Note: the PDK is modified. The flow below ran on ASAP7 with modified .lib files, in which the cells' delays, pin capacitances and power were randomly rescaled. The results are therefore not those of the original ASAP7. The other PDK files (.lef, .gds, wire RC) are unchanged.

==> src/rtl/reg_pipe.sv <==
`default_nettype none
// ============================================================================
// Module   : reg_pipe
// Purpose  : N-bit, DEPTH-stage register pipeline with per-stage valid flags,
//            stall (ENABLE), synchronous flush (CLEAR) and a registered
//            occupancy count. Used as a configurable delay line / retiming
//            stage between datapath blocks on a shared clock.
// Ports    : CLOCK    - clock, all state updates on posedge
//            RESET    - asynchronous, active-low reset
//            ENABLE   - 1 = advance pipeline, 0 = hold
//            CLEAR    - synchronous flush (wins over ENABLE)
//            D/D_VALID- data and valid flag into stage 0
//            Q/Q_VALID- data and valid flag of stage DEPTH-1 (registered)
//            COUNT    - number of stages holding valid data (registered)
//            TAP_SEL/TAP_Q/TAP_VALID - stage observation mux, present only
//            when REG_PIPE_TAP_EN is defined
// Macro    : REG_PIPE_TAP_EN - adds the stage tap mux and its ports
// Revision : 1.0 - initial release
// ============================================================================
module reg_pipe #(
  parameter int           N         = 32,
  parameter int           DEPTH     = 4,
  parameter logic [N-1:0] RESET_VAL = '0
) (
  input  logic                       CLOCK,
  input  logic                       RESET,
  input  logic                       ENABLE,
  input  logic                       CLEAR,
  input  logic [N-1:0]               D,
  input  logic                       D_VALID,
  output logic [N-1:0]               Q,
  output logic                       Q_VALID,
  output logic [$clog2(DEPTH+1)-1:0] COUNT
`ifdef REG_PIPE_TAP_EN
  ,
  input  logic [((DEPTH > 1) ? $clog2(DEPTH) : 1)-1:0] TAP_SEL,
  output logic [N-1:0]               TAP_Q,
  output logic                       TAP_VALID
`endif
);

  localparam int CW = $clog2(DEPTH + 1);

  generate
    if (DEPTH < 1) begin : g_bad_depth
      $error("reg_pipe: DEPTH must be at least 1");
    end
  endgenerate

  // Stage 0 is the newest entry, stage DEPTH-1 drives Q.
  logic [N-1:0]    data_q  [DEPTH];
  logic [N-1:0]    data_d  [DEPTH];
  logic [DEPTH-1:0] valid_q;
  logic [DEPTH-1:0] valid_d;
  logic [CW-1:0]   count_q;
  logic [CW-1:0]   count_d;

  always_comb begin
    data_d  = data_q;
    valid_d = valid_q;
    count_d = count_q;
    if (CLEAR) begin
      for (int i = 0; i < DEPTH; i++) begin
        data_d[i] = RESET_VAL;
      end
      valid_d = '0;
      count_d = '0;
    end else if (ENABLE) begin
      data_d[0]  = D;
      valid_d[0] = D_VALID;
      for (int i = 1; i < DEPTH; i++) begin
        data_d[i]  = data_q[i-1];
        valid_d[i] = valid_q[i-1];
      end
      // Modular arithmetic: the full-pipe case (+1 then -1) wraps back
      // to DEPTH even when DEPTH+1 does not fit in CW bits.
      count_d = count_q + CW'(D_VALID) - CW'(valid_q[DEPTH-1]);
    end
  end

  always_ff @(posedge CLOCK or negedge RESET) begin
    if (!RESET) begin
      for (int i = 0; i < DEPTH; i++) begin
        data_q[i] <= RESET_VAL;
      end
      valid_q <= '0;
      count_q <= '0;
    end else begin
      data_q  <= data_d;
      valid_q <= valid_d;
      count_q <= count_d;
    end
  end

  assign Q       = data_q[DEPTH-1];
  assign Q_VALID = valid_q[DEPTH-1];
  assign COUNT   = count_q;

`ifdef REG_PIPE_TAP_EN
  localparam int TW = (DEPTH > 1) ? $clog2(DEPTH) : 1;

  // Compare-based mux so that selects beyond DEPTH-1 simply fall through
  // to the RESET_VAL/0 default without out-of-range indexing.
  always_comb begin
    TAP_Q     = RESET_VAL;
    TAP_VALID = 1'b0;
    for (int i = 0; i < DEPTH; i++) begin
      if (TAP_SEL == TW'(i)) begin
        TAP_Q     = data_q[i];
        TAP_VALID = valid_q[i];
      end
    end
  end
`endif

endmodule
`default_nettype wire

==> config.mk <==
export PLATFORM = asap7
export DESIGN_NAME = reg_pipe
export DESIGN_NICKNAME = d
export VERILOG_FILES = /design/src/rtl/reg_pipe.sv
export SDC_FILE = /design/constraint.sdc
export NUM_CORES = 1
export LEC_CHECK = 0
export ABC_AREA = 1
export BUFFER_PORTS_ARGS = -buffer_cell BUFx2_ASAP7_75t_R
export CAP_MARGIN = 15
export CORE_AREA = 1.5 1.5 15.3 15.5
export CORNER = WC
export DETAILED_ROUTE_END_ITERATION = 6
export DIE_AREA = 0 0 16.8 17
export PLACE_DENSITY = 0.66
export SYNTH_ARGS = -nofsm -noshare
export SYNTH_HDL_FRONTEND = slang
export SYNTH_SLANG_ARGS = --single-unit
export WC_NLDM_LIB_FILES = /design/modified/asap7sc7p5t_AO_RVT_SS_nldm_211120.lib /design/modified/asap7sc7p5t_INVBUF_RVT_SS_nldm_220122.lib /design/modified/asap7sc7p5t_OA_RVT_SS_nldm_211120.lib /design/modified/asap7sc7p5t_SIMPLE_RVT_SS_nldm_211120.lib /design/modified/asap7sc7p5t_SEQ_RVT_SS_nldm_220123.lib
==> constraint.sdc <==
# times in ps, capacitances in fF
create_clock -name CLOCK -period 380 [get_ports CLOCK]
set_input_delay 76 -clock CLOCK [delete_from_list [all_inputs] [get_ports CLOCK]]
set_output_delay 76 -clock CLOCK [all_outputs]
set_load 0.5 [all_outputs]
==> asap7_excerpts/config.mk <==
# Some lines of asap7/config.mk
# The design's config.mk overrides what is set with ?=.
export DONT_USE_CELLS          = *x1p*_ASAP7* *xp*_ASAP7*
export DONT_USE_CELLS          += SDF* ICG*
export IO_PLACER_H             ?= M4
export IO_PLACER_V             ?= M5
export MIN_ROUTING_LAYER       ?= M2
export MIN_CLK_ROUTING_LAYER   ?= M4
export MAX_ROUTING_LAYER       ?= M7
==> asap7_excerpts/tech.lef <==
# Some lines of asap7/lef/asap7_tech_1x_201209.lef
LAYER M2
  TYPE ROUTING ;
  DIRECTION HORIZONTAL ;
  WIDTH 0.018 ;
  PITCH 0.045 0.036 ;
END M2
LAYER M3
  TYPE ROUTING ;
  DIRECTION VERTICAL ;
  PITCH 0.036 ;
  WIDTH 0.018 ;
END M3
LAYER M4
  TYPE ROUTING ;
  DIRECTION HORIZONTAL ;
  PITCH 0.048 ;
  WIDTH 0.024 ;
END M4
LAYER M5
  TYPE ROUTING ;
  DIRECTION VERTICAL ;
  PITCH 0.048 ;
  WIDTH 0.024 ;
END M5
LAYER M6
  TYPE ROUTING ;
  DIRECTION HORIZONTAL ;
  PITCH 0.064 ;
  WIDTH 0.032 ;
END M6
LAYER M7
  TYPE ROUTING ;
  DIRECTION VERTICAL ;
  PITCH 0.064 ;
  WIDTH 0.032 ;
  TYPE ROUTING ;
  DIRECTION VERTICAL ;
END M7
# Some lines of asap7/lef/asap7sc7p5t_28_R_1x_220121a.lef
SITE asap7sc7p5t
  CLASS CORE ;
  SIZE 0.054 BY 0.270 ;
END asap7sc7p5t
==> asap7_excerpts/setRC.tcl <==
# Some lines of asap7/setRC.tcl
# kohm/um and fF/um, for estimates until the routed wires are extracted.
set_layer_rc -layer M2 -resistance 4.62311E-02 -capacitance 1.84542E-01
set_layer_rc -layer M3 -resistance 3.63251E-02 -capacitance 1.53955E-01
set_layer_rc -layer M4 -resistance 2.03083E-02 -capacitance 1.89434E-01
set_layer_rc -layer M5 -resistance 1.93005E-02 -capacitance 1.71593E-01
set_layer_rc -layer M6 -resistance 1.18619E-02 -capacitance 1.76146E-01
set_layer_rc -layer M7 -resistance 1.25311E-02 -capacitance 1.47030E-01
set_wire_rc -signal -resistance 3.23151E-02 -capacitance 1.73323E-01
set_wire_rc -clock -resistance 5.13971E-02 -capacitance 1.44549E-01
==> asap7_excerpts/modified/cells.lib <==
/* modified .lib: these are not the original PDK's values */
/* Excerpt of the modified library that the flow read. It holds, for a selection of cell families,
   the type with the most instances after synthesis of the first run. Some cells of the worst setup
   path after layout of the first run are included. Some of that path's arcs have their delay table,
   with only the index points near the path's slews and loads. The other tables are samples, cut to
   their first index points. Units and nominal conditions, the same in each file, are given once.
   Everything else is left out. */
/* /design/modified/asap7sc7p5t_INVBUF_RVT_SS_nldm_220122.lib (modified) */
library (asap7sc7p5t_INVBUF_RVT_SS_nldm_211120) {
  delay_model : table_lookup;
  capacitive_load_unit (1,ff);
  leakage_power_unit : "1pW";
  time_unit : "1ps";
  voltage_unit : "1V";
  input_threshold_pct_fall : 50;
  input_threshold_pct_rise : 50;
  nom_voltage : 0.63;
  output_threshold_pct_fall : 50;
  output_threshold_pct_rise : 50;
  slew_lower_threshold_pct_fall : 10;
  slew_lower_threshold_pct_rise : 10;
  slew_upper_threshold_pct_fall : 90;
  slew_upper_threshold_pct_rise : 90;
  lu_table_template (delay_template_7x7_x1) {
    variable_1 : input_net_transition;
    variable_2 : total_output_net_capacitance;
  }
  power_lut_template (power_template_7x7_x1) {
    variable_1 : input_transition_time;
    variable_2 : total_output_net_capacitance;
  }
  cell (BUFx2_ASAP7_75t_R) {
    area : 0.0729;
    leakage_power () {
      value : 2017.91;
    }
    pin (Y) {
      direction : output;
      function : "A";
      timing () {
        related_pin : "A";
        timing_sense : positive_unate;
        timing_type : combinational;
        cell_rise (delay_template_7x7_x1) {
          index_1 ("10, 20, 40, 80");
          index_2 ("1.44, 2.88");
          values ( \
            "21.8325, 26.2492", \
            "24.8145, 29.1914", \
            "30.4627, 34.8566", \
            "38.9216, 43.4393" \
          );
        }
      }
      internal_power () {
        related_pin : "A";
        rise_power (power_template_7x7_x1) {
          index_1 ("5, 10");
          index_2 ("1.44, 2.88");
          values ( \
            "0.134195, 0.140308", \
            "0.13234, 0.138248" \
          );
        }
      }
    }
    pin (A) {
      direction : input;
      capacitance : 0.49637;
    }
  }
  cell (INVx1_ASAP7_75t_R) {
    area : 0.04374;
    leakage_power () {
      value : 629.371;
    }
    pin (Y) {
      direction : output;
      function : "!A";
      timing () {
        related_pin : "A";
        timing_sense : negative_unate;
        timing_type : combinational;
        cell_rise (delay_template_7x7_x1) {
          index_1 ("40, 80");
          index_2 ("0.72, 1.44");
          values ( \
            "21.3778, 28.4358", \
            "28.3337, 38.1616" \
          );
        }
      }
    }
    pin (A) {
      direction : input;
      capacitance : 0.613492;
    }
  }
}
/* /design/modified/asap7sc7p5t_OA_RVT_SS_nldm_211120.lib (modified) */
library (asap7sc7p5t_OA_RVT_SS_nldm_211120) {
  lu_table_template (delay_template_7x7_x1) {
    variable_1 : input_net_transition;
    variable_2 : total_output_net_capacitance;
  }
  power_lut_template (power_template_7x7_x1) {
    variable_1 : input_transition_time;
    variable_2 : total_output_net_capacitance;
  }
  cell (OAI22x1_ASAP7_75t_R) {
    area : 0.1458;
    leakage_power () {
      value : 3107.78;
    }
    pin (Y) {
      direction : output;
      function : "(!A1 * !A2) + (!B1 * !B2)";
      timing () {
        related_pin : "A1";
        timing_sense : negative_unate;
        timing_type : combinational;
        cell_rise (delay_template_7x7_x1) {
          index_1 ("5, 10");
          index_2 ("0.72, 1.44");
          values ( \
            "10.428, 13.6551", \
            "11.236, 14.4982" \
          );
        }
      }
      internal_power () {
        related_pin : "B2";
        when : "(!A1 * A2 * !B1)";
        rise_power (power_template_7x7_x1) {
          index_1 ("5, 10");
          index_2 ("0.72, 1.44");
          values ( \
            "0.51869, 0.520333", \
            "0.512365, 0.513205" \
          );
        }
      }
    }
    pin (A1) {
      direction : input;
      capacitance : 0.749643;
    }
    pin (A2) {
      direction : input;
      capacitance : 0.85484;
    }
    pin (B1) {
      direction : input;
      capacitance : 0.684132;
    }
    pin (B2) {
      direction : input;
      capacitance : 0.789237;
    }
  }
}
/* /design/modified/asap7sc7p5t_SIMPLE_RVT_SS_nldm_211120.lib (modified) */
library (asap7sc7p5t_SIMPLE_RVT_SS_nldm_211120) {
  lu_table_template (delay_template_7x7_x1) {
    variable_1 : input_net_transition;
    variable_2 : total_output_net_capacitance;
  }
  cell (FAx1_ASAP7_75t_R) {
    area : 0.20412;
    leakage_power () {
      value : 3075.25;
    }
    pin (CON) {
      direction : output;
      function : "(!A * !B) + (!A * !CI) + (!B * !CI)";
      timing () {
        related_pin : "A";
        timing_sense : negative_unate;
        timing_type : combinational;
        cell_rise (delay_template_7x7_x1) {
          index_1 ("5, 10");
          index_2 ("0.72, 1.44");
          values ( \
            "24.9607, 32.9459", \
            "26.4188, 34.4284" \
          );
        }
      }
    }
    pin (SN) {
      direction : output;
      function : "(A * B * !CI) + (A * !B * CI) + (!A * B * CI) + (!A * !B * !CI)";
    }
    pin (A) {
      direction : input;
      capacitance : 1.76549;
    }
    pin (B) {
      direction : input;
      capacitance : 1.93176;
    }
    pin (CI) {
      direction : input;
      capacitance : 1.46591;
    }
  }
  cell (NAND2x1_ASAP7_75t_R) {
    area : 0.08748;
    leakage_power () {
      value : 836.318;
    }
    pin (Y) {
      direction : output;
      function : "(!A) + (!B)";
      timing () {
        related_pin : "A";
        timing_sense : negative_unate;
        timing_type : combinational;
        cell_rise (delay_template_7x7_x1) {
          index_1 ("5, 10");
          index_2 ("0.72, 1.44, 2.88");
          values ( \
            "17.5116, 23.0643, 33.9357", \
            "19.4351, 25.0355, 35.952" \
          );
        }
      }
    }
    pin (A) {
      direction : input;
      capacitance : 0.952646;
    }
    pin (B) {
      direction : input;
      capacitance : 0.952177;
    }
  }
  cell (NOR2x1_ASAP7_75t_R) {
    area : 0.08748;
    leakage_power () {
      value : 1690.66;
    }
    pin (Y) {
      direction : output;
      function : "(!A * !B)";
      timing () {
        related_pin : "A";
        timing_sense : negative_unate;
        timing_type : combinational;
        cell_rise (delay_template_7x7_x1) {
          index_1 ("5, 10, 20");
          index_2 ("0.72, 1.44");
          values ( \
            "11.7135, 15.6196", \
            "13.0845, 17.0196", \
            "15.4578, 19.4223" \
          );
        }
      }
    }
    pin (A) {
      direction : input;
      capacitance : 0.836782;
    }
    pin (B) {
      direction : input;
      capacitance : 0.850532;
    }
  }
  cell (OR3x1_ASAP7_75t_R) {
    area : 0.08748;
    leakage_power () {
      value : 901.305;
    }
    pin (Y) {
      direction : output;
      function : "(A) + (B) + (C)";
      timing () {
        related_pin : "A";
        timing_sense : positive_unate;
        timing_type : combinational;
        cell_rise (delay_template_7x7_x1) {
          index_1 ("5, 10, 20");
          index_2 ("0.72, 1.44, 2.88");
          values ( \
            "14.6306, 18.3371, 25.4394", \
            "15.957, 19.6816, 26.8174", \
            "18.6021, 22.307, 29.3617" \
          );
        }
      }
    }
    pin (A) {
      direction : input;
      capacitance : 0.466802;
    }
    pin (B) {
      direction : input;
      capacitance : 0.434268;
    }
    pin (C) {
      direction : input;
      capacitance : 0.43471;
    }
  }
  cell (TIEHIx1_ASAP7_75t_R) {
    area : 0.04374;
    leakage_power () {
      value : 1.02695;
    }
    pin (H) {
      direction : output;
      function : "1";
    }
  }
  cell (XOR2x2_ASAP7_75t_R) {
    area : 0.16038;
    leakage_power () {
      value : 2896.55;
    }
    pin (Y) {
      direction : output;
      function : "(A * !B) + (!A * B)";
      timing () {
        related_pin : "A";
        timing_sense : positive_unate;
        timing_type : combinational;
        when : "!B";
        cell_rise (delay_template_7x7_x1) {
          index_1 ("5, 10, 20");
          index_2 ("1.44, 2.88, 5.76");
          values ( \
            "22.6776, 26.8692, 34.0913", \
            "23.6776, 27.8602, 35.0772", \
            "25.4001, 29.5826, 36.788" \
          );
        }
      }
    }
    pin (A) {
      direction : input;
      capacitance : 0.89809;
    }
    pin (B) {
      direction : input;
      capacitance : 0.955225;
    }
  }
}
/* /design/modified/asap7sc7p5t_SEQ_RVT_SS_nldm_220123.lib (modified) */
library (asap7sc7p5t_SEQ_RVT_SS_nldm_220123) {
  lu_table_template (delay_template_7x7) {
    variable_1 : input_net_transition;
    variable_2 : total_output_net_capacitance;
  }
  power_lut_template (passive_power_template_7x1) {
    variable_1 : input_transition_time;
  }
  cell (DFFASRHQNx1_ASAP7_75t_R) {
    area : 0.37908;
    leakage_power () {
      value : 4565;
    }
    pin (QN) {
      direction : output;
      function : "IQN";
      timing () {
        related_pin : "CLK";
        timing_sense : non_unate;
        timing_type : rising_edge;
        cell_fall (delay_template_7x7) {
          index_1 ("10, 20");
          index_2 ("1.44, 2.88, 5.76, 11.52");
          values ( \
            "100.707, 116.325, 138.915, 174.887", \
            "104.753, 120.376, 142.976, 178.926" \
          );
        }
      }
    }
    pin (CLK) {
      direction : input;
      capacitance : 0.368885;
      internal_power () {
        when : "(!D * !RESETN * !SETN * !QN)";
        rise_power (passive_power_template_7x1) {
          index_1 ("5, 10, 20");
          values ( \
            "0.275948, 0.273905, 0.270668" \
          );
        }
      }
    }
    pin (D) {
      direction : input;
      capacitance : 0.448639;
    }
    pin (RESETN) {
      direction : input;
      capacitance : 0.598421;
    }
    pin (SETN) {
      direction : input;
      capacitance : 0.872448;
    }
    ff (IQN,IQNN) {
      clear : "!SETN";
      clocked_on : "CLK";
      next_state : "!D";
      preset : "!RESETN";
    }
  }
}
# results with the modified .lib
# ---- Use of the excerpt's cells after synthesis of the first run
# lib_cell n total_area_um2
set synth_cell_usage {}
lappend synth_cell_usage {DFFASRHQNx1 135 51.176}
lappend synth_cell_usage {OAI22x1 113 16.475}
lappend synth_cell_usage {INVx1 72 3.149}
lappend synth_cell_usage {BUFx2 46 3.353}
lappend synth_cell_usage {OR3x1 22 1.925}
lappend synth_cell_usage {NOR2x1 4 0.350}
lappend synth_cell_usage {XOR2x2 2 0.321}
lappend synth_cell_usage {FAx1 1 0.204}
lappend synth_cell_usage {NAND2x1 1 0.087}
lappend synth_cell_usage {TIEHIx1 1 0.044}
lappend synth_cell_usage {{types not in the excerpt (7)} 46 6.838}
lappend synth_cell_usage {{all cells} 443 83.922}

# ---- Cell delays on the worst setup path of the routed design of the first run
# Loads are pin plus wire capacitance. Wire resistance can move a delay away from a plain table lookup.
dict set report layout_path_start {
  path_type {reg-to-output}
  launch_clk_at_ps 97.8
}
# lib_cell pins edges wire_delay_in_ps input_transition_ps fanout load_fF cell_delay_ps
set layout_path_arcs {}
lappend layout_path_arcs {DFFASRHQNx1 {CLK to QN} {rise to fall} 0.0 17.0 4 3.47 123.5}
lappend layout_path_arcs {INVx1 {A to Y} {fall to rise} 0.3 73.6 1 1.12 32.4}
lappend layout_path_arcs {BUFx2 {A to Y} {rise to rise} 0.2 38.6 1 0.69 27.8}
dict set report layout_capture {
  arrival_time_ps 282.0
  t_required_ps 304.0
  path_slack_ps 22.0
}

# results with the modified .lib
==> metrics.txt, run 1 <==
post-cts resize count 0; top-count cell post-synth DFFASRHQNx1; Highest Signal Layer M5; WL/cell 1.87 µm; footprint of the multi-input gates 22.6 µm²; Yosys top cell by area DFFASRHQNx1; synth unique cells 17; Critical R2R Launch valid_q[3]; layout cell share with drive strength beyond 1 24.4%; M3 wire length 717 µm; clock buffer depth 2; r2r setup slk 38 ps; P&R area growth vs syn 20.7%; critical path class register to output pin; PD cells 6560 nW/µm²; M2 WL 555 µm; Critical Path Start Type register; RSZ-0062 raised after global routing no; total global-route track usage 6.46%; skew final 6.20 ps; Final Cycle Share 94.2%; die height 17 µm; dpl hpwl 960 µm; Final Cell Area 101 µm²; DR iter-0 viols 118; final hold vios 0; wire length on M4 108 µm; Post-DRT Antenna Nets 0; Register Area 51.2 µm²; CP max FO 4; crit end category output pin; Peak VDD IR 0.00220 V; pin count of the biggest net entering global routing 53; hold crit path type input pin to async pin; final setup vio count 0; Final min period 358 ps; Die Area 286 µm²; CTS root buf BUFx4; detailed-route wire length 1.45 mm; fin nets 697; leakage 1050 nW; asr flop ratio synth 100%; core area 190 µm²; I/O pin cnt 73; drt via density 6.43; Max Fclk 2.79 GHz; outcome finished, final reports clean; Layout fillers 925; Clk pin slew, worst setup/hold paths 17 ps; Worst EP arrival 282 ps; RD Place Congestion 0.552; global-route wire length before repair 2.40 mm; Initial Util 44.3%; path depth of the worst reg2reg path 8; Top FF cell, synth DFFASRHQNx1; Residual DRC 0; Num CTS Buffers 17; GR Overflow Total 0; synth warn 1; final setup TNS 0 ps; Sink Count 135; Syn Area/Cell 0.189 µm²; Slew headroom 52.1%; CTS tree built; htree depth 4; Port Buffers 72; post-synth top area share 61.0%; register area share after synthesis 61.0%; Tightest Pin Transition 153 ps; row cnt 51; Mapped Cells 443; total number of vias 4972; synth cell count leaders DFFASRHQNx1 (135), OAI22x1 (113), INVx1 (72), BUFx2 (46), OAI21x1 (24); die width 16.8 µm; Clk Latency, worst-skew pair 97 ps; number of global-route vias before repair 4723; #FFs+latches synth 135; ant diodes 0; max-slew violations 0; Post-Layout Cell Count 773; Placed Area 93.3 µm²; first-pass iteration count of the detailed router 4; Synth area leaders DFFASRHQNx1 (61%), OAI22x1 (20%), BUFx2 (4.0%); Cell Area, Synth 83.9 µm²; placed insts 706; Reg2Reg Capture Point COUNT[2]; Req. time, crit path 304 ps; max cap viols 0
==> registers in the layout (all words and copies together) (netlist names) <==
name,flops
valid_q,4
Q,32
COUNT,3
data_q,96
==> routing by layer <==
metal  GRT usage, %  vias to the layer above
M3             12.4                      253
M7                0                        -
M5             2.60                        0
M6                0                        0
M2             14.4                     2880
M1                -                     1769
M4             2.52                       70
==> repair_timing <==
item | in CTS | in global routing
hold buffers | 35 | 0
endpoints found under the setup margin | 1 | 0
endpoints found under the hold margin | 59 | 0
setup buffers | 1 | 0
==> metrics by stage <==
step | utilization (%) | setup WS [ps] | hold slack, ps | total power, mW
after floorplan | - | 53.7 | 44.9 | 0.327
after global placement | 49.2 | 53.4 | 79.4 | 0.338
after detailed placement | 49.2 | 41.5 | 79.5 | 0.339
after CTS | 53.4 | 12.3 | 6.95 | 0.670
after global routing | 53.4 | 3.48 | 4.99 | 0.686
final | 53.4 | 22.0 | 8.84 | 0.665
==> cell usage in the layout, fill, tap and decap left out <==
cell	netlist	layout
BUFx10	0	18
BUFx2	46	106
BUFx24	0	1
BUFx3	0	10
BUFx4	0	2
BUFx6f	7	8
BUFx8	0	3
DFFASRHQNx1	135	135
FAx1	1	1
INVx1	72	72
INVx2	1	1
INVx3	2	7
INVx5	0	2
INVx6	0	1
NAND2x1	1	1
NOR2x1	4	4
NOR2x2	2	2
OAI21x1	24	24
OAI22x1	113	113
OR3x1	22	22
TIEHIx1	1	135
XNOR2x2	1	1
XOR2x2	2	2
==> power by group <==
part	internal (mW)	switching (mW)	leakage, nW
Combinational	0.0259	0.0366	646
Sequential	0.269	0.00747	289
Clock	0.206	0.119	113
==> worst max path at each step <==
stage / depth (start not counted) / slack (ps) / endpoint / from
final: 2 / 22 / COUNT[2] / COUNT[2]
after floorplan: 8 / 54 / COUNT[2] / COUNT[0]
after detailed placement: 8 / 41 / COUNT[2] / valid_q[3]
after global routing: 2 / 3 / COUNT[2] / COUNT[2]
after CTS: 2 / 12 / COUNT[2] / COUNT[2]
after global placement: 8 / 53 / COUNT[2] / valid_q[3]
==> logic make-up after synthesis <==
kind of cell             after synthesis  share of synthesized area [%]
AO/OA/AOI/OAI                        137                           23.0
buffers and inverters                137                           12.0
flip-flops                           135                           61.0
AND/OR/NAND/NOR                       29                           3.16
XOR/XNOR                               3                          0.573
adder cells (fa/ha/maj)                1                          0.243
other                                  1                         0.0521
==> critical path, cell delays in order, from the launching register on <==
cell and delay (ps):
DFFASRHQNx1 124, INVx1 32, BUFx2 28
==> cell type report <==
| cell class | count | area share (%) |
|---|---|---|
| tie | 135 | 5.83 |
| clock buffer | 23 | 4.68 |
| inverter | 75 | 3.38 |
| tap | 102 | 2.94 |
| sequential | 135 | 50.5 |
| multi-input combinational | 170 | 22.3 |
| clock inverter | 8 | 0.604 |
| timing repair buffer | 125 | 9.74 |
Note: power is estimated with default switching activity, not from simulation.
==> run 2, diff against run 1 <==
SETUP_SLACK_MARGIN = 30.0   (was unset)
# results with the modified .lib
==> metrics.txt, run 2 (synthesized netlist as in run 1, its figures left out) <==
outcome finished, final reports clean; most frequent cells in the layout DFFASRHQNx1 (135), TIEHIx1 (135), OAI22x1 (113), BUFx2 (104), INVx1 (70); clock buffer depth 2 (unchanged); Port Buffers 72 (unchanged); layout cell share with drive strength beyond 1 25.4% (+0.97 points); hold crit path type input pin to async pin; number of global-route vias before repair 4745 (+0.47%); Die Area 286 µm² (unchanged); core area 190 µm² (unchanged); final setup vio count 0 (unchanged); switching part of the total power 24.5% (about the same); Post-Layout Cell Count 779 (+0.78%); Peak VDD IR 0.00220 V (about the same); Tightest Pin Transition 154 ps (+0.603 ps); max-slew violations 0 (unchanged); wire length on M4 107 µm (-0.93%); DR iter-0 viols 115 (-2.5%); Comb pwr share 9.7% (+0.2 points); first-pass iteration count of the detailed router 4 (unchanged); global-route wire length before repair 2.41 mm (+0.25%); Final Cell Area 102 µm² (+0.58%); die height 17 µm (unchanged); P_int 0.502 mW (+0.21%); Num CTS Buffers 17 (unchanged); Req. time, crit path 304 ps (about the same); crit end category output pin; WL/cell 1.87 µm (-0.36%); Clk pin slew, worst setup/hold paths 17 ps (about the same); detailed-route wire length 1.45 mm (+0.41%); Largest register FFs 96 (unchanged); Fin Hold WS 9.15 ps (+0.309 ps); critical path class register to output pin; die width 16.8 µm (unchanged); I/O pin cnt 73 (unchanged); switching pwr 0.163 mW (about the same); skew final 6.19 ps (-0.00244 ps); CTS tree built; CTS root buf BUFx4; Clk Latency, worst-skew pair 97 ps (about the same); total number of vias 5012 (+0.80%); row cnt 51 (unchanged); Residual DRC 0 (unchanged); Sink Count 135 (unchanged); slowest stage cell on the critical path DFFASRHQNx1; placed insts 706 (unchanged); final setup TNS 0 ps (unchanged); critical path's top delay family flip-flops; Placed Area 93.3 µm² (unchanged); Post-DRT Antenna Nets 0 (unchanged); max cap viols 0 (unchanged); RSZ-0062 raised after global routing yes; Reg power frac 41.5% (about the same); Highest Signal Layer M5; worst-path cell chain INVx1 > BUFx3; Initial Util 44.3% (unchanged); M3 wire length 724 µm (+0.98%); RD Place Congestion 0.552 (unchanged); Reg with most FFs data_q; Max Fclk 2.88 GHz (+3.0%); GR Overflow Total 0 (unchanged); Buf/Inv on CP 2 (unchanged); dpl hpwl 960 µm (unchanged); drt via density 6.43 (about the same); Final Cycle Share 91.4% (-2.8 points); pin count of the biggest net entering global routing 53 (unchanged); P&R area growth vs syn 21.4%; M2 WL 555 µm (unchanged); leakage 1070 nW (+1.7%); fin nets 703 (+0.86%); CP max FO 3 (-1); Worst EP arrival 271 ps (-11 ps); htree depth 4 (unchanged); largest stage delay on the critical path 114 ps (-9 ps); total global-route track usage 6.48% (+0.017 points); final hold vios 0 (unchanged); Critical Path Start Type register; Slew headroom 51.9% (-0.19 points); Final min period 347 ps (-10.6 ps); power share of the clock group 48.8% (about the same); ant diodes 0 (unchanged); PD cells 6540 nW/µm² (-0.39%)
## run 2: cell types whose count changed in the layout (fill, tap and decap cells not counted)
cell and delta:
BUFx2 -2, BUFx3 +8, INVx1 -2, INVx2 +2
## run 2: per-stage QoR
step,utilization (%),power (mW),worst slack (ps)
3_3_place_gp,49.2,0.338,53.4
5_1_grt,53.7,0.687,16.0
2_1_floorplan,-,0.327,53.7
4_1_cts,53.6,0.671,28.3
6_report,53.7,0.666,32.6
3_5_place_dp,49.2,0.339,41.5
## run 2: final cells by class
| cell class | instances | area (µm²) |
|---|---|---|
| fillers | 927 | 87.7 |
| flip-flops and latches | 135 | 51.2 |
| multi-input cells | 170 | 22.6 |
| repair buffers | 131 | 10.4 |
| tie cells | 135 | 5.90 |
| clock buffers | 23 | 4.74 |
| inverters | 75 | 3.46 |
| well taps | 102 | 2.97 |
| clock inverters | 8 | 0.612 |
## run 2: final timing paths
check | cells after the start | start | slack, ps | end
min in group CLOCK | 4 | D[19] | 11 | data_q[115]
worst max-delay path | 2 | valid_q[3] | 33 | Q_VALID
max in group asynchronous | 3 | RESET | 248 | data_q[39]
worst max register to register | 9 | COUNT[0] | 38 | COUNT[2]
worst min register to register | 1 | data_q[53] | 77 | Q[21]
worst min-delay path | 2 | RESET | 9 | data_q[94]
## run 2: power by group through the flow
stage | sequential, mW | combinational [mW] | clock [mW]
2_1_floorplan | 0.280 | 0.0471 | 0
3_3_place_gp | 0.281 | 0.0572 | 0
3_5_place_dp | 0.281 | 0.0578 | 0
4_1_cts | 0.276 | 0.0641 | 0.331
5_1_grt | 0.277 | 0.0692 | 0.341
6_report | 0.276 | 0.0648 | 0.325
## run 2: routing by layer
metal | GRT usage [%] | vias up
M6 | 0 | 0
M7 | 0 | -
M5 | 2.60 | 0
M2 | 14.4 | 2908
M4 | 2.52 | 70
M3 | 12.4 | 254
M1 | - | 1780
## run 2: repair_timing
item,4_1_cts,5_1_grt
hold buffers,35,0
setup buffers,5,2
setup endpoints to repair,4,4
endpoints found under the hold margin,59,0
pin swaps,0,1
gates resized for setup,2,2
==> run 3, diff against run 2 <==
CTS_BUF_LIST = BUFx16f_ASAP7_75t_R   (was unset)
GPL_TIMING_DRIVEN = 0   (was unset)
# results with the modified .lib
==> metrics.txt, run 3 (synthesized netlist as in run 1, its figures left out) <==
die height 17 µm (unchanged); hold crit path type input pin to async pin; hold buffers post-CTS 0 (-100%); pin count of the biggest net entering global routing 53 (unchanged); layout cell share with drive strength beyond 1 26.0% (+0.61 points); path depth of the worst reg2reg path 8 (-1); dpl hpwl 1.07 mm (+11%); WL/cell 1.94 µm (+3.8%); Critical Path End COUNT[2]; Critical R2R Launch valid_q[3]; Slew headroom 66.6% (+15 points); Req. time, crit path 409 ps (+105 ps); Clk pin slew, worst setup/hold paths 13 ps (-4 ps); row cnt 51 (unchanged); crit end category register; final setup vio count 0 (unchanged); total number of vias 5084 (+1.4%); max cap viols 0 (unchanged); P&R area growth vs syn 26.7%; Num CTS Buffers 17 (unchanged); Layout fillers 941 (+1.5%); final hold vios 0 (unchanged); Pwr Total 0.760 mW (+14%); GR Overflow Total 0 (unchanged); final setup TNS 0 ps (unchanged); fin nets 713 (+1.4%); Final Cell Area 106 µm² (+4.3%); Final Cycle Share 89.2% (-2.2 points); Final min period 339 ps (-8.51 ps); max-slew violations 0 (unchanged); critical path class register to register; htree depth 4 (unchanged); Reg with most FFs data_q; Die Area 286 µm² (unchanged); core area 190 µm² (unchanged); global-route wire length before repair 2.48 mm (+2.9%); ant diodes 0 (unchanged); Post-DRT Antenna Nets 0 (unchanged); PD cells 7150 nW/µm² (+9.4%); Sink Count 135 (unchanged); CP max FO 3 (unchanged); Critical Path Start Type register; Peak VDD IR 0.00382 V (+74%); I/O pin cnt 73 (unchanged); Worst EP arrival 368 ps (+96 ps); Initial Util 44.3% (unchanged); RD Place Congestion 0.538 (-2.6%); drt via density 6.44 (about the same); outcome finished, final reports clean; skew final 8.32 ps (+2.12 ps); RSZ-0062 raised after global routing no; detailed-route wire length 1.53 mm (+5.3%); die width 16.8 µm (unchanged); Core Util, Final 56.1% (+2.3 points); total global-route track usage 6.76% (+0.28 points); leakage 1210 nW (+14%); Residual DRC 0 (unchanged); number of global-route vias before repair 4801 (+1.2%); Reg2Reg Capture Point COUNT[2]; Tightest Pin Transition 107 ps (-47.0 ps); Placed Area 98.8 µm² (+5.9%); Max Fclk 2.95 GHz (+2.5%); clock buffer depth 2 (unchanged); Port Buffers 72 (unchanged); first-pass iteration count of the detailed router 3 (-1); most frequent cells in the layout DFFASRHQNx1 (135), TIEHIx1 (135), BUFx2 (117), OAI22x1 (113), INVx1 (74); worst setup path startpoint valid_q[3]; r2r setup slk 41 ps (+3 ps); DR iter-0 viols 96 (-17%); Largest register FFs 96 (unchanged); CTS root buf BUFx16f; CTS tree built; Clk Latency, worst-skew pair 68 ps (-29 ps)
[run 3: cell types whose count changed in the layout (fill, tap and decap cells not counted), moves of 2 or more]
cell / before / now
BUFx16f: 0 / 20
BUFx10: 18 / 0
BUFx2: 104 / 117
BUFx3: 18 / 5
BUFx12f: 0 / 9
INVx1: 70 / 74
BUFx8: 3 / 0
INVx5: 2 / 4
[run 3: layout make-up]
cell class              instances  area [µm²]  area share [%]
clock buffers                  19        6.09            5.73
tie cells                     135        5.90            5.55
repair buffers                 79        6.47            6.09
inverters                      75        3.35            3.15
plain buffers                  62        6.74            6.34
multi-input cells             170        22.6            21.3
clock inverters                13       0.977           0.919
well taps                     102        2.97            2.80
flip-flops and latches        135        51.2            48.1
[run 3: stage by stage]
step | worst slack, ps | cells | hold WS (ps)
finish | 41.1 | 790 | 16.1
detailed placement | 34.2 | 753 | 78.3
CTS | 31.0 | 786 | 19.3
floorplan | 53.7 | 577 | 44.9
global route | 31.1 | 790 | 16.9
global placement | 11.1 | 751 | 78.4
[run 3: worst min path at each step]
stage | slack, ps | endpoint | depth (start not counted) | from
CTS | 19 | data_q[94] | 1 | RESET
floorplan | 45 | COUNT[0] | 0 | RESET
global placement | 78 | data_q[41] | 1 | data_q[41]
detailed placement | 78 | data_q[41] | 1 | data_q[41]
global route | 17 | data_q[125] | 1 | RESET
finish | 16 | data_q[94] | 1 | RESET
[run 3: routing by layer]
| metal | up-vias | part of all wire, % | track usage (%) | routed length (µm) |
|---|---|---|---|---|
| M7 | - | 0 | 0 | 0 |
| M6 | 0 | 0 | 0 | 0 |
| M5 | 0 | 3.1 | 1.87 | 47 |
| M4 | 58 | 8.0 | 2.71 | 122 |
| M3 | 263 | 51 | 13.4 | 777 |
| M2 | 2962 | 38 | 15.2 | 583 |
| M1 | 1801 | - | - | - |
[run 3: repair_timing]
action / CTS / global route
setup buffers: 1 / 4
setup endpoints to repair: 1 / 2
gates cloned: 0 / 0
pin swaps: 0 / 1
resized for setup: 0 / 0
[run 3: power by group]
part	switching [mW]	internal, mW	total [mW]
combinational	0.0376	0.0295	0.0678
sequential	0.00770	0.270	0.278
clock	0.142	0.273	0.415
[run 3: critical path: stages, from the launching register on]
cell and delay [ps]:
DFFASRHQNx1 116, XOR2x2 41, INVx1 21, NOR2x1 21, FAx1 40, INVx1 26
NOR2x1 17, OAI21x1 9, OAI21x1 10
